### config.mk
export PLATFORM = ihp-sg13g2
export DESIGN_NAME = dca_sched_capture
export DESIGN_NICKNAME = d
export VERILOG_FILES = /design/src/rtl/dca_sched_capture.sv
export SDC_FILE = /design/constraint.sdc
export NUM_CORES = 1
export LEC_CHECK = 0
export ABC_AREA = 1
export BUFFER_PORTS_ARGS = -buffer_cell sg13g2_buf_2
export CORE_ASPECT_RATIO = 1.1
export CORE_MARGIN = 17
export CORE_UTILIZATION = 59
export CTS_BUF_LIST = sg13g2_buf_2 sg13g2_buf_4 sg13g2_buf_8
export CTS_CLUSTER_SIZE = 7
export DETAILED_ROUTE_END_ITERATION = 12
export GPL_TIMING_DRIVEN = 0
export PLACE_DENSITY = 0.93
export SYNTH_ARGS = -nofsm -noshare
export SYNTH_HDL_FRONTEND = slang
export SYNTH_SLANG_ARGS = --single-unit
### constraint.sdc
create_clock -name clk -period 2.3 [get_ports clk]
set_input_delay 0.23 -clock clk [delete_from_list [all_inputs] [get_ports clk]]
set_output_delay 0.23 -clock clk [all_outputs]
set_load 0.02 [all_outputs]
### src/rtl/dca_sched_capture.sv
// dca_sched_capture: receive-side monitor for the DCA operation schedule stream.
// Rebuilds the per-row A/B slot masks from the sequencer strobes, checks each
// operation's begin-to-end latency and hands finished rows to a consumer
// through a single-entry valid/ready output register.
module dca_sched_capture #(
    parameter int ROW_COUNT   = 8,
    parameter int SLOT_COUNT  = 8,
    parameter int OPA_LATENCY = 10,
    parameter int OPB_LATENCY = 10,
    localparam int RW = (ROW_COUNT > 1) ? $clog2(ROW_COUNT) : 1,
    localparam int SW = SLOT_COUNT + 1
) (
    input  logic                 clk,
    input  logic                 rst,
    input  logic                 enable,
    input  logic                 sched_start,
    input  logic                 sched_slot,
    input  logic                 sched_row_end,
    input  logic                 sched_opa_begin,
    input  logic                 sched_opb_begin,
    input  logic                 sched_opa_end,
    input  logic                 sched_opb_end,
    input  logic                 sched_done,
    output logic                 row_valid,
    input  logic                 row_ready,
    output logic [RW-1:0]        row_index,
    output logic [SW-1:0]        row_opa_mask,
    output logic [SW-1:0]        row_opb_mask,
    output logic [ROW_COUNT-1:0] rows_active,
    output logic                 busy,
    output logic                 done_pulse,
    output logic                 err_latency,
    output logic                 err_protocol,
    output logic                 err_overflow
);

    // Row counter must be able to hold ROW_COUNT itself (the "all rows seen" value).
    localparam int CW     = $clog2(ROW_COUNT + 1);
    localparam int XW     = $clog2(SLOT_COUNT + 1);
    localparam int MAXLAT = (OPA_LATENCY > OPB_LATENCY) ? OPA_LATENCY : OPB_LATENCY;
    localparam int LW     = $clog2(MAXLAT + 1);

    localparam logic [CW-1:0] ROW_LAST  = CW'(ROW_COUNT);
    localparam logic [XW-1:0] SLOT_LAST = XW'(SLOT_COUNT);
    localparam logic [LW-1:0] OPA_LM1   = LW'(OPA_LATENCY - 1);
    localparam logic [LW-1:0] OPB_LM1   = LW'(OPB_LATENCY - 1);

    typedef enum logic {
        ST_IDLE   = 1'b0,
        ST_ACTIVE = 1'b1
    } state_t;

    typedef struct packed {
        logic          pend;
        logic [LW-1:0] cnt;
        logic          err_lat;
        logic          err_proto;
    } lat_t;

    // One enabled cycle of a latency channel. The counter value "seen" in a cycle
    // is LAT-1 on the begin cycle and one less each enabled cycle after; the end
    // strobe is legal only when that value is 0. A stored 0 with the op still
    // pending means the due cycle passed without an end.
    function automatic lat_t lat_step(input logic          pend,
                                      input logic [LW-1:0] cnt,
                                      input logic          op_begin,
                                      input logic          op_end,
                                      input logic [LW-1:0] lat_m1);
        lat_t          r;
        logic [LW-1:0] eff;
        r.pend      = pend;
        r.cnt       = cnt;
        r.err_lat   = 1'b0;
        r.err_proto = 1'b0;
        eff         = cnt;
        if (op_begin) begin
            r.err_proto = pend;
            r.pend      = 1'b1;
            r.cnt       = lat_m1;
            if (op_end) begin
                if (lat_m1 == LW'(0)) begin
                    r.pend = 1'b0;
                end else begin
                    r.err_lat = 1'b1;
                end
            end else begin
                r.err_lat = 1'b0;
            end
        end else if (pend) begin
            if (cnt == LW'(0)) begin
                r.err_lat = 1'b1;
                r.pend    = 1'b0;
            end else begin
                eff   = cnt - LW'(1);
                r.cnt = eff;
                if (op_end) begin
                    r.pend    = 1'b0;
                    r.err_lat = (eff != LW'(0));
                end else begin
                    r.err_lat = 1'b0;
                end
            end
        end else begin
            r.err_lat = op_end;
        end
        return r;
    endfunction

    state_t               state_r, state_n;
    logic [XW-1:0]        slot_r, slot_n;
    logic [CW-1:0]        row_r, row_n;
    logic [SW-1:0]        mask_a_r, mask_a_n, mask_b_r, mask_b_n;
    logic [SW-1:0]        mask_a_cur_s, mask_b_cur_s;
    logic                 pend_a_r, pend_a_n, pend_b_r, pend_b_n;
    logic [LW-1:0]        cnt_a_r, cnt_a_n, cnt_b_r, cnt_b_n;
    logic                 row_valid_r, row_valid_n;
    logic [RW-1:0]        row_index_r, row_index_n;
    logic [SW-1:0]        out_a_r, out_a_n, out_b_r, out_b_n;
    logic [ROW_COUNT-1:0] rows_active_r, rows_active_n;
    logic                 done_r, done_n;
    logic                 err_lat_r, err_lat_n;
    logic                 err_proto_r, err_proto_n;
    logic                 err_ovf_r, err_ovf_n;
    logic                 strobe_any_s, do_clear_s, run_s;
    lat_t                 la_s, lb_s;

    // Next-state and next-value logic for the FSM, masks, counters and output register.
    always_comb begin
        state_n       = state_r;
        slot_n        = slot_r;
        row_n         = row_r;
        mask_a_n      = mask_a_r;
        mask_b_n      = mask_b_r;
        pend_a_n      = pend_a_r;
        pend_b_n      = pend_b_r;
        cnt_a_n       = cnt_a_r;
        cnt_b_n       = cnt_b_r;
        row_valid_n   = row_valid_r;
        row_index_n   = row_index_r;
        out_a_n       = out_a_r;
        out_b_n       = out_b_r;
        rows_active_n = rows_active_r;
        done_n        = 1'b0;
        err_lat_n     = err_lat_r;
        err_proto_n   = err_proto_r;
        err_ovf_n     = err_ovf_r;
        do_clear_s    = 1'b0;
        run_s         = 1'b0;

        strobe_any_s = sched_slot | sched_row_end | sched_opa_begin | sched_opb_begin |
                       sched_opa_end | sched_opb_end | sched_done;
        la_s = lat_step(pend_a_r, cnt_a_r, sched_opa_begin, sched_opa_end, OPA_LM1);
        lb_s = lat_step(pend_b_r, cnt_b_r, sched_opb_begin, sched_opb_end, OPB_LM1);
        mask_a_cur_s = mask_a_r | (sched_opa_begin ? (SW'(1) << slot_r) : SW'(0));
        mask_b_cur_s = mask_b_r | (sched_opb_begin ? (SW'(1) << slot_r) : SW'(0));

        // Consumer handshake runs regardless of enable; a row load below overrides it.
        if (row_valid_r && row_ready) begin
            row_valid_n = 1'b0;
        end else begin
            row_valid_n = row_valid_r;
        end

        case (state_r)
            ST_IDLE: begin
                if (enable && sched_start) begin
                    do_clear_s = 1'b1;
                    state_n    = ST_ACTIVE;
                end else if (enable && strobe_any_s) begin
                    err_proto_n = 1'b1;
                end else begin
                    state_n = ST_IDLE;
                end
            end
            ST_ACTIVE: begin
                if (enable && sched_start) begin
                    do_clear_s = 1'b1;
                end else if (enable) begin
                    run_s = 1'b1;
                end else begin
                    state_n = ST_ACTIVE;
                end
            end
            default: begin
                state_n = ST_IDLE;
            end
        endcase

        if (do_clear_s) begin
            slot_n        = XW'(0);
            row_n         = CW'(0);
            mask_a_n      = SW'(0);
            mask_b_n      = SW'(0);
            rows_active_n = {ROW_COUNT{1'b0}};
            pend_a_n      = 1'b0;
            pend_b_n      = 1'b0;
            cnt_a_n       = LW'(0);
            cnt_b_n       = LW'(0);
            err_lat_n     = 1'b0;
            err_proto_n   = 1'b0;
            err_ovf_n     = 1'b0;
        end else begin
            err_lat_n = err_lat_n;
        end

        if (run_s) begin
            pend_a_n = la_s.pend;
            cnt_a_n  = la_s.cnt;
            pend_b_n = lb_s.pend;
            cnt_b_n  = lb_s.cnt;
            if (la_s.err_lat || lb_s.err_lat) begin
                err_lat_n = 1'b1;
            end else begin
                err_lat_n = err_lat_r;
            end
            if (la_s.err_proto || lb_s.err_proto) begin
                err_proto_n = 1'b1;
            end else begin
                err_proto_n = err_proto_r;
            end
            mask_a_n = mask_a_cur_s;
            mask_b_n = mask_b_cur_s;
            if ((sched_opa_begin || sched_opb_begin) && (row_r < ROW_LAST)) begin
                rows_active_n[row_r[RW-1:0]] = 1'b1;
            end else begin
                rows_active_n = rows_active_r;
            end

            if (sched_row_end) begin
                if ((slot_r != SLOT_LAST) || sched_slot) begin
                    err_proto_n = 1'b1;
                end else begin
                    err_proto_n = err_proto_n;
                end
                slot_n   = XW'(0);
                mask_a_n = SW'(0);
                mask_b_n = SW'(0);
                if (row_r == ROW_LAST) begin
                    // More rows than the schedule holds: nothing sensible to deliver.
                    err_proto_n = 1'b1;
                end else begin
                    row_n = row_r + CW'(1);
                    if (!row_valid_r || row_ready) begin
                        row_valid_n = 1'b1;
                        row_index_n = row_r[RW-1:0];
                        out_a_n     = mask_a_cur_s;
                        out_b_n     = mask_b_cur_s;
                    end else begin
                        err_ovf_n = 1'b1;
                    end
                end
            end else if (sched_slot) begin
                if (slot_r == SLOT_LAST) begin
                    err_proto_n = 1'b1;
                end else begin
                    slot_n = slot_r + XW'(1);
                end
            end else begin
                slot_n = slot_r;
            end

            if (sched_done) begin
                state_n = ST_IDLE;
                done_n  = 1'b1;
                if ((row_n != ROW_LAST) || pend_a_n || pend_b_n) begin
                    err_proto_n = 1'b1;
                end else begin
                    err_proto_n = err_proto_n;
                end
            end else begin
                done_n = 1'b0;
            end
        end else begin
            done_n = 1'b0;
        end
    end

    // State and datapath registers; rst discards everything including a held row.
    always_ff @(posedge clk or posedge rst) begin
        if (rst) begin
            state_r       <= ST_IDLE;
            slot_r        <= XW'(0);
            row_r         <= CW'(0);
            mask_a_r      <= SW'(0);
            mask_b_r      <= SW'(0);
            pend_a_r      <= 1'b0;
            pend_b_r      <= 1'b0;
            cnt_a_r       <= LW'(0);
            cnt_b_r       <= LW'(0);
            row_valid_r   <= 1'b0;
            row_index_r   <= RW'(0);
            out_a_r       <= SW'(0);
            out_b_r       <= SW'(0);
            rows_active_r <= {ROW_COUNT{1'b0}};
            done_r        <= 1'b0;
            err_lat_r     <= 1'b0;
            err_proto_r   <= 1'b0;
            err_ovf_r     <= 1'b0;
        end else begin
            state_r       <= state_n;
            slot_r        <= slot_n;
            row_r         <= row_n;
            mask_a_r      <= mask_a_n;
            mask_b_r      <= mask_b_n;
            pend_a_r      <= pend_a_n;
            pend_b_r      <= pend_b_n;
            cnt_a_r       <= cnt_a_n;
            cnt_b_r       <= cnt_b_n;
            row_valid_r   <= row_valid_n;
            row_index_r   <= row_index_n;
            out_a_r       <= out_a_n;
            out_b_r       <= out_b_n;
            rows_active_r <= rows_active_n;
            done_r        <= done_n;
            err_lat_r     <= err_lat_n;
            err_proto_r   <= err_proto_n;
            err_ovf_r     <= err_ovf_n;
        end
    end

    assign row_valid    = row_valid_r;
    assign row_index    = row_index_r;
    assign row_opa_mask = out_a_r;
    assign row_opb_mask = out_b_r;
    assign rows_active  = rows_active_r;
    assign busy         = (state_r == ST_ACTIVE);
    assign done_pulse   = done_r;
    assign err_latency  = err_lat_r;
    assign err_protocol = err_proto_r;
    assign err_overflow = err_ovf_r;

endmodule

==> results.env, run 1 <==
SYNTH_TOP_CELLS_BY_AREA='dfrbpq_1 (55%), nand2_1 (9.5%), o21ai_1 (7.7%)'
NUMBER_OF_BUFFERS_INSERTED_FOR_HOLD_REPAIR_AFTER_CLOCK_TREE_SYNTHESIS=0
FIN_AREA_UM2=7380
ANTENNA_CELLS_INSERTED=0
POST_LAYOUT_NET_COUNT=505
METAL4_WIRE_LEN_UM=896
P_TOTAL_uW=3100
NUMBER_OF_BUFFERS_INSERTED_TO_REPAIR_SETUP_AFTER_CTS=0
NETSWITCHINGFRACTION_PCT=20.2
DR_TOTAL_VIAS=3242
PIN_COUNT=47
SYNTH_TOP_AREA_SHARE_PCT=54.8
SETUP-VIOLATIONS-FINAL=0
FLOORPLAN.ROWS=28
TOTAL_LEAKAGE_POWER_uW=0.238
TRITONCTS='done'
POWER_PER_CELL_AREA_nW_PER_UM2=420
CLK_PIN_SLEW_WORST_PATHS_NS=0.03
IO_PORT_BUFS=46
ROUTE.ANTENNA.REMAINING_NETS=0
WELL_TAP_COUNT=0
CRITPATHCAPTURETYPE='flop'
VIA_COUNT_OF_THE_FIRST_GLOBAL_ROUTING_PASS=3197
CRIT_PATH_START_KIND='flop'
SHARE_CLK_OF_TOTAL_POWER_PCT=28.4
POWER.COMBINATIONAL.FRACTION_PCT=11.8
AREA_INSIDE_THE_CORE_BOUNDARY_UM2=10400
FINAL_COUNT_OF_PINS_VIOLATING_MAX_SLEW=0
METAL2WIRELENGTH_MM=6.58
YOSYSWARNINGCOUNT=1
SYNTH_SEQ_CELLS=71
POWER_SWITCHING_uW=627
POST_SYNTH_INST_COUNT=404
VDD.IR_DROP.WORST_mV=5.22
MAX_CAP_VIOL_COUNT=0
HTREE_LEVELS=4
WORST_CLOCK_SKEW_NS=0.00875
SEQ_POWER_SHARE_PCT=59.7
DIEHEIGHT_UM=143
FMAXACHIEVABLE_MHz=704
MAX-SLEW-MARGIN-REL_PCT=91.0
CTS_INSERTED_BUFFERS=17
CRIT_FANOUT=8
GRT_START_MAX_NET_PINS=17
FANOUT_VIOLATIONS=1
GRT_OVERFLOW_TOTAL=0
FINAL_COUNT_OF_HOLD_TIMING_VIOLATIONS=0
RSZ0062_AT_GRT='no'
OUTCOME='finished with violations'
POST_CTS_RESIZED=0
WORST-SLEW-PIN-TRANSITION_NS=0.226
POST_DRT_WL_PER_CELL_UM=25.1
CTS-ROOT-TO-SINK-BUFFERS=2
GRT_PASS1_WL_MM=20.5
CTSROOTBUFFERMASTER='buf_4'
CTS.SINKS=71
HOLD_PATH.CLASS='in -> reg'
SYNTHDISTINCTLIBCELLS=27
ANTENNA_FOUND_INITIAL=0
SETUP_TNS_NS=0
START_UTIL_PCT=61.0
FLOW.AREA_GROWTH_FROM_SYNTHESIS_PCT=16.3
DPL.HPWL_MM=9.44
POST_DP_CELL_AREA_UM2=6940
WL_METAL3_MM=5.08
P_INT_uW=2470
GPL.FINAL_WEIGHTED_CONGESTION=0.501
WORST_EP_REQUIRED_TIME_NS=2.50
DR.FIRST_ITER.DRC_COUNT=246
FLOORPLAN.DIE.WIDTH_UM=133
VIASPERCELL=6.48
ROUTE.DETAILED.DRC=0
SYNTH_AREA_PER_CELL_UM2=15.7
PERIOD_SHARE_PCT=61.8
CELL_TYPE_WITH_THE_LARGEST_TOTAL_AREA_AFTER_SYNTHESIS='dfrbpq_1'
SYNTH_AREA_UM2=6350
SHARE_OF_FINAL_LAYOUT_STANDARD_CELLS_STRONGER_THAN_DRIVE_STRENGTH_1_PCT=17.8
TIMING.SETUP.CRITICAL_PATH_CLASS='reg -> reg'
TRACK_USAGE_PCT=9.80
CLK_LATENCY_NS=0.34
TIMING.REG2REG.SETUP_SLACK_NS=0.88
FIN_CRIT_NS=1.42
DIE_AREA_UM2=19000
SYNTH_SEQ_AREA_SHARE_PCT=54.8
FAILED_CHECKS='max-fanout violations'
CRITICAL_PATH_ARRIVAL_NS=1.62
FINALWIRELENGTH_MM=12.6
DRT_PASS1_ITERATIONS=5
SYNTH_NETS=416
[metrics by stage]
step / hold WS [ns] / setup slack [ns] / std cells / util [%]
finish: 0.0478 / 0.879 / 500 / 70.9
global route: 0.0503 / 0.761 / 500 / 70.9
CTS: 0.0374 / 0.887 / 500 / 70.9
detailed placement: 0.280 / 0.772 / 474 / 66.7
global placement: 0.275 / 0.195 / 450 / 65.0
floorplan: 0.274 / 0.624 / 404 / -
[logic make-up after synthesis]
| group | synth area share [%] |
|---|---|
| compound gates | 15.7 |
| simple gates | 21.1 |
| flops | 54.8 |
| mux | 0.286 |
| buf+inv | 7.63 |
| xor+xnor | 0.457 |
[layout make-up]
class | instances | area, µm²
buffer | 14 | 241
clock buffer | 17 | 392
clock inverter | 9 | 49.0
fill | 471 | 3030
inverter | 41 | 243
multi-input combinational | 278 | 2390
sequential | 71 | 3480
timing repair buffer | 70 | 591
[power by group through the flow]
stage	registers, µW	clock network (µW)	logic, µW
5_1_grt	1860	951	406
2_1_floorplan	1900	0	198
6_report	1850	882	367
4_1_cts	1850	891	368
3_5_place_dp	1870	0	361
3_3_place_gp	1870	0	337
[critical path: stages, from the launching register on]
cell and delay, ns:
dfrbpq_1 0.19, nand3b_1 0.06, buf_4 0.13, nand2_2 0.12
inv_4 0.05, buf_8 0.07, buf_1 0.18, buf_8 0.13
buf_1 0.16, nand2_1 0.08, a21oi_1 0.10
[per-layer routing]
layer / share of wire [%] / global-route usage (%)
Metal5: 0.095 / 0
Metal4: 7.1 / 0.330
Metal3: 40 / 13.7
Metal2: 52 / 27.0
[cells in the final DEF, fill, tap and decap left out]
cell type / instances
nand2_1: 83
dfrbpq_1: 71
o21ai_1: 54
a21oi_1: 49
buf_2: 47
inv_1: 45
nor2_1: 34
buf_1: 28
buf_8: 24
nand3_1: 19
nor2b_1: 8
nand2_2: 6
nand3b_1: 5
nor2_2: 4
inv_4: 3
a21o_1: 3
nor3_1: 3
buf_4: 2
inv_2: 2
nand2b_1: 2
nand4_1: 2
a21oi_2: 1
xnor2_1: 1
xor2_1: 1
and2_1: 1
a22oi_1: 1
mux2_1: 1
[Yosys cell counts (all sizes together)]
cell,number
a21o,3
a21oi,50
a22oi,1
and2,1
buf,14
dfrbpq,71
inv,41
mux2,1
nand2,89
nand2b,2
nand3,19
nand3b,5
nand4,2
nor2,38
nor2b,8
nor3,3
o21ai,54
xnor2,1
xor2,1
[worst paths after layout]
kind,startpoint,endpoint,depth (start not counted)
setup / recovery,busy,mask_b_r[1],10
hold / removal,row_ready,row_valid,2
setup reg to reg,busy,mask_b_r[1],10
hold reg to reg,row_opb_mask[1],row_opb_mask[1],2
max in group asynchronous,rst,row_index[0],5
min in group asynchronous,rst,slot_r[1],3
[sequential cells by signal (all words and copies together) (netlist names)]
name / cells
busy: 1
cnt_a_r: 4
cnt_b_r: 4
done_pulse: 1
err_latency: 1
err_overflow: 1
err_protocol: 1
mask_a_r: 9
mask_b_r: 9
pend_a_r: 1
pend_b_r: 1
row_index: 3
row_opa_mask: 9
row_opb_mask: 9
row_r: 4
row_valid: 1
rows_active: 8
slot_r: 4
(Power assumes the default switching activity.)
==> run 2: changes to the inputs <==
- CORE_UTILIZATION: 59 -> 53
- PLACE_DENSITY: 0.93 -> 0.89
- clock period: 2.3 -> 1.28 ns (I/O delays scaled with it)
==> run 2 against run 1 <==
The flow still finishes with violations (max-fanout violations). Via count decreased by 0.77%. Cell count increased by 1.2%. Core utilization decreased by 5.2 points. Register-to-register slack got worse by 0.79 ns. Hold slack got worse by 0.036 ns. Clock power increased by 78%. First-iteration DRC count decreased by 5.3%. Die area increased by 8.5%. Worst setup slack got worse by 0.79 ns. Sequential share of layout area decreased by 0.43 points. Total power increased by 80%.
==> results.env, run 2 (synthesis results as in run 1) <==
SHARE_CLK_OF_TOTAL_POWER_PCT=28.2
FINAL.FILL_COUNT=558
DIE_AREA_UM2=20600
POWER.COMBINATIONAL.FRACTION_PCT=12.0
OUTCOME='finished with violations'
PATH_BUF_INV=3
CRITICAL_PATH_ARRIVAL_NS=1.38
LAYOUT_COMMONEST_CELL='nand2_1'
TIMING.CRITICAL_PATH.CELLS='nor2_2, nand3_1, nand2_2, nor2_2, o21ai_1, buf_8, buf_8, buf_2, nand2_1, o21ai_1'
DRT_PASS1_ITERATIONS=5
CTS.SINKS=71
CPPEAKSTAGEDELAY_NS=0.23
CLK_PIN_SLEW_WORST_PATHS_NS=0.03
ANTENNA_CELLS_INSERTED=0
GRT_PASS1_WL_MM=20.0
DP_SLACK_NS=-0.137
CP_TOP_FAMILY='simple AND/OR/NAND/NOR gates'
POST_DRT_WL_PER_CELL_UM=24.4
MOSTFREQUENTLAYOUTCELLS='nand2_1 (83), dfrbpq_1 (68), buf_2 (56), o21ai_1 (54), a21oi_1 (49)'
POST_LAYOUT_NET_COUNT=511
ANTENNA_FOUND_INITIAL=0
GPL.FINAL_WEIGHTED_CONGESTION=0.496
FLOORPLAN.ROWS=29
WORST-SLEW-PIN-TRANSITION_NS=0.234
DIEHEIGHT_UM=149
P_INT_uW=4460
LAYOUT_SETUP_WS_NS=0.0932
CTSROOTBUFFERMASTER='buf_4'
FIN_CRIT_NS=1.19
GRT_OVERFLOW_TOTAL=0
PERIOD_SHARE_PCT=92.7
CTS_INSERTED_BUFFERS=17
POWER_SWITCHING_uW=1120
TOTAL_LEAKAGE_POWER_uW=0.290
CRIT_FANOUT=8
GRT_START_MAX_NET_PINS=17
RSZ0062_AT_GRT='no'
SHARE_OF_FINAL_LAYOUT_STANDARD_CELLS_STRONGER_THAN_DRIVE_STRENGTH_1_PCT=20.2
WORST_CLOCK_SKEW_NS=0.00406
VIA_COUNT_OF_THE_FIRST_GLOBAL_ROUTING_PASS=3219
FINALWIRELENGTH_MM=12.3
HTREE_LEVELS=4
CRIT_PATH_START_KIND='flop'
FMAXACHIEVABLE_MHz=843
SEQ_POWER_SHARE_PCT=59.8
NETSWITCHINGFRACTION_PCT=20.0
HOLD_PATH.CLASS='in -> reg'
WORST_EP_REQUIRED_TIME_NS=1.48
AREA_INSIDE_THE_CORE_BOUNDARY_UM2=11400
SETUP-VIOLATIONS-FINAL=0
WELL_TAP_COUNT=0
TIMING.SETUP.CRITICAL_PATH_CLASS='reg -> reg'
ROUTE.ANTENNA.REMAINING_NETS=0
CELL_WITH_THE_LARGEST_STAGE_DELAY_ON_THE_WORST_PATH='dfrbpq_2'
START_UTIL_PCT=55.9
VDD.IR_DROP.WORST_mV=11.0
ROUTE.DETAILED.DRC=0
DR.FIRST_ITER.DRC_COUNT=233
DR_TOTAL_VIAS=3217
POST_DP_CELL_AREA_UM2=6960
CRITPATHCAPTURETYPE='flop'
TRITONCTS='done'
MAX-SLEW-MARGIN-REL_PCT=90.7
FIN_WORST_HOLD_SLACK_NS=0.0121
TRACK_USAGE_PCT=8.56
FLOW.AREA_GROWTH_FROM_SYNTHESIS_PCT=17.5
PIN_COUNT=47
FANOUT_VIOLATIONS=1
IO_PORT_BUFS=46
FLOORPLAN.DIE.WIDTH_UM=138
POWER_PER_CELL_AREA_nW_PER_UM2=747
CLK_LATENCY_NS=0.33
DPL.HPWL_MM=9.56
FINAL_COUNT_OF_PINS_VIOLATING_MAX_SLEW=0
FINAL_COUNT_OF_HOLD_TIMING_VIOLATIONS=0
FIN_AREA_UM2=7460
VIASPERCELL=6.36
CTS-ROOT-TO-SINK-BUFFERS=2
FAILED_CHECKS='max-fanout violations'
MAX_CAP_VIOL_COUNT=0
-- run 2: worst register-to-register path, stage delays in order (launching register included) --
cell      delay, ns
dfrbpq_2       0.23
nor2_2         0.09
nand3_1        0.10
nand2_2        0.06
nor2_2         0.05
o21ai_1        0.07
buf_8          0.13
buf_8          0.08
buf_2          0.11
nand2_1        0.08
o21ai_1        0.05
-- run 2: metal layers --
| metal | part of all wire [%] | track usage (%) | wire length (µm) | vias to the layer above |
|---|---|---|---|---|
| Metal1 | - | - | - | 1589 |
| Metal2 | 52 | 22.9 | 6430 | 1464 |
| Metal3 | 42 | 12.5 | 5130 | 164 |
| Metal4 | 6.2 | 0.323 | 768 | 0 |
| Metal5 | 0 | 0 | 0 | - |
-- run 2: power groups by stage --
stage	logic (µW)	registers (µW)	clock network [µW]
after floorplan	356	3400	0
after global placement	608	3350	0
after detailed placement	647	3360	0
after CTS	658	3330	1590
after global routing	739	3350	1690
final	670	3340	1570
-- run 2: through the flow --
| stage | setup TNS [ns] | power [µW] | std cells | utilization, % |
|---|---|---|---|---|
| after CTS | 0 | 5580 | 503 | 65.3 |
| after floorplan | 0 | 3760 | 404 | - |
| after global placement | 0 | 3960 | 450 | 59.6 |
| final | 0 | 5580 | 506 | 65.7 |
| after detailed placement | -0.995 | 4010 | 476 | 61.2 |
| after global routing | 0 | 5780 | 506 | 65.7 |
-- run 2: final cells by class --
| cell class | instances | area, µm² | area share, % |
|---|---|---|---|
| sequential | 71 | 3480 | 46.7 |
| multi-input combinational | 278 | 2390 | 32.0 |
| timing repair buffer | 76 | 660 | 8.85 |
| clock buffer | 17 | 392 | 5.25 |
| inverter | 41 | 249 | 3.33 |
| buffer | 14 | 241 | 3.23 |
| clock inverter | 9 | 49.0 | 0.656 |
-- run 2: worst paths after layout --
kind,from,end,slack [ns],cells after the start
setup / recovery,row_r[1],row_opa_mask[2],0.09,10
hold / removal,sched_done,done_pulse,0.01,3
setup reg to reg,row_r[1],row_opa_mask[2],0.09,10
hold reg to reg,row_opb_mask[5],row_opb_mask[5],0.29,2
max in group asynchronous,rst,row_r[0],0.56,6
min in group asynchronous,rst,mask_b_r[4],0.28,4
-- run 2: timing repair --
action,4_1_cts,5_1_grt
pin swaps,0,1
endpoints found under the hold margin,2,0
gates resized for setup,6,7
hold buffers,1,0
setup buffers,0,3
setup endpoints to repair,21,30
==> run 3: changes to the inputs <==
- HOLD_SLACK_MARGIN: default -> 0.06
- PLACE_DENSITY: 0.89 -> 0.79
==> run 3 against run 2 <==
The flow still finishes with violations (max-fanout violations). Worst setup slack worse by 0.014 ns. Hold slack better by 0.087 ns. Sequential power hardly changed. Critical path depth stayed put. Clock skew hardly changed. Core utilization is 0.18 points higher. Cell count is 0.20% higher. Non-clock buffer count is 1 higher. Wire length is 0.75% higher.
==> results.env, run 3 (synthesis results as in run 1) <==
FMAXACHIEVABLE_MHz=833
DR.FIRST_ITER.DRC_COUNT=306
WELL_TAP_COUNT=0
FAILED_CHECKS='max-fanout violations'
DRT_PASS1_ITERATIONS=4
DP_SLACK_NS=-0.178
HOLD_PATH.CLASS='in -> reg'
WL_METAL3_MM=5.36
R2R_END='mask_a_r[7]'
ROUTE.DETAILED.DRC=0
OUTCOME='finished with violations'
CTSROOTBUFFERMASTER='buf_4'
GRT_OVERFLOW_TOTAL=0
IO_PORT_BUFS=46
GPL.FINAL_WEIGHTED_CONGESTION=0.501
LAYOUT_SETUP_WS_NS=0.0790
P_TOTAL_uW=5590
ANTENNA_CELLS_INSERTED=0
MOSTFREQUENTLAYOUTCELLS='nand2_1 (83), dfrbpq_1 (68), o21ai_1 (54), buf_2 (54), a21oi_1 (49)'
ANTENNA_FOUND_INITIAL=0
CTS_INSERTED_BUFFERS=17
LAYOUT_COMMONEST_CELL='nand2_1'
CRITPATHCAPTURETYPE='flop'
FIN_CRIT_NS=1.20
CRIT_FANOUT=8
CLK_LATENCY_NS=0.34
CLK_PIN_SLEW_WORST_PATHS_NS=0.03
RSZ0062_AT_GRT='no'
POWER_PER_CELL_AREA_nW_PER_UM2=747
ROUTE.ANTENNA.REMAINING_NETS=0
WORST_EP_REQUIRED_TIME_NS=1.48
GRT_PASS1_WL_MM=20.2
TRITONCTS='done'
POST_DP_CELL_AREA_UM2=6950
DPL.HPWL_MM=9.53
VIA_COUNT_OF_THE_FIRST_GLOBAL_ROUTING_PASS=3216
FINAL_COUNT_OF_PINS_VIOLATING_MAX_SLEW=0
MAX_CAP_VIOL_COUNT=0
TIMING.CRITICAL_PATH.CELLS='nand3b_1, buf_4, nand2_2, inv_4, buf_8, buf_4, buf_8, buf_2, nand2_1, a21oi_1'
POST_LAYOUT_NET_COUNT=512
HTREE_LEVELS=4
POST_DRT_WL_PER_CELL_UM=24.5
MULTIINPUTGATEAREA_UM2=2390
WORST-SLEW-PIN-TRANSITION_NS=0.241
ROUTED.TOP_LAYER='Metal4'
PIN_COUNT=47
DIEHEIGHT_UM=149
MAX-SLEW-MARGIN-REL_PCT=90.4
FLOW.AREA_GROWTH_FROM_SYNTHESIS_PCT=17.8
TIMING.REG2REG.SETUP_SLACK_NS=0.08
CP_TOP_FAMILY='buffers and inverters'
TOTAL_LEAKAGE_POWER_uW=0.287
VIASPERCELL=6.30
CRITICAL_PATH_ARRIVAL_NS=1.40
SHARE_OF_FINAL_LAYOUT_STANDARD_CELLS_STRONGER_THAN_DRIVE_STRENGTH_1_PCT=19.9
GRT_START_MAX_NET_PINS=17
WORST_HOLD_PATH_CELL_COUNT=4
FINALWIRELENGTH_MM=12.4
FLOORPLAN.DIE.WIDTH_UM=138
FINAL_COUNT_OF_HOLD_TIMING_VIOLATIONS=0
CRIT_PATH_START_KIND='flop'
CPPEAKSTAGEDELAY_NS=0.19
SETUP-VIOLATIONS-FINAL=0
REG_AREA_UM2=3480
VDD.IR_DROP.WORST_mV=11.7
DR_TOTAL_VIAS=3194
AREA_INSIDE_THE_CORE_BOUNDARY_UM2=11400
TIMING.SETUP.CRITICAL_PATH_CLASS='reg -> reg'
METAL4_WIRE_LEN_UM=581
START_UTIL_PCT=55.9
PERIOD_SHARE_PCT=93.8
METAL2WIRELENGTH_MM=6.48
WORST_R2R_STARTPOINT='busy'
TIMING.HOLD.WORST_ENDPOINT='err_latency'
CTS-ROOT-TO-SINK-BUFFERS=2
FLOORPLAN.ROWS=29
FINAL.FILL_COUNT=563
DEPTH_OF_THE_MOST_CRITICAL_REG_TO_REG_PATH=10
CTS.SINKS=71
CELL_WITH_THE_LARGEST_STAGE_DELAY_ON_THE_WORST_PATH='dfrbpq_1'
TRACK_USAGE_PCT=8.71
PATH_BUF_INV=6
WORST_CLOCK_SKEW_NS=0.00436
DIE_AREA_UM2=20600
FANOUT_VIOLATIONS=1
FIN_AREA_UM2=7480
WORSTHOLDSTART='sched_opb_end'
-- run 3: where the power goes --
group          switching, µW  internal, µW
Clock                    620           962
Sequential              90.9          3240
Combinational            412           258
Total                   1120          4460
-- run 3: layout make-up --
type | count | share of cell area (%)
Clock inverter | 9 | 0.655
Clock buffer | 17 | 5.24
Buffer | 14 | 3.23
Inverter | 41 | 3.32
Sequential cell | 71 | 46.6
Timing Repair Buffer | 77 | 9.09
Multi-Input combinational cell | 278 | 31.9
-- run 3: per-stage QoR --
stage	setup TNS (ns)	utilization [%]	cells	hold WS, ns
CTS	0	65.5	503	0.0800
floorplan	0	-	404	0.202
finish	0	65.8	507	0.0990
global route	0	65.8	507	0.110
global placement	0	59.6	450	0.276
detailed placement	-1.21	61.2	475	0.281
-- run 3: how the worst max path moves through the flow --
stage | slack [ns] | to | cells past startpoint | startpoint
floorplan | 0.33 | busy | 1 | rst
global route | 0.01 | mask_a_r[7] | 10 | busy
global placement | 0.03 | cnt_b_r[2] | 2 | rst
detailed placement | -0.18 | mask_a_r[7] | 11 | sched_start
CTS | 0.004 | mask_a_r[7] | 8 | busy
finish | 0.08 | mask_a_r[7] | 10 | busy
-- run 3: what timing repair did --
item,CTS,global route
endpoints found under the setup margin,24,29
hold buffers,2,0
setup buffers,0,4
cloned,0,0
resized for setup,7,6
pin swaps,0,1
hold endpoints to repair,4,0
-- run 3: worst reg2reg max path, stage by stage (launching register included) --
cell and delay [ns]:
dfrbpq_1 0.19, nand3b_1 0.05, buf_4 0.12, nand2_2 0.09
inv_4 0.04, buf_8 0.07, buf_4 0.12, buf_8 0.09
buf_2 0.12, nand2_1 0.09, a21oi_1 0.09
-- run 3: layer usage --
metal   track usage, %  vias to the layer above
Metal3            13.0                      123
Metal1               -                     1588
Metal2            23.3                     1483
Metal4               0                        0
Metal5               0                        -
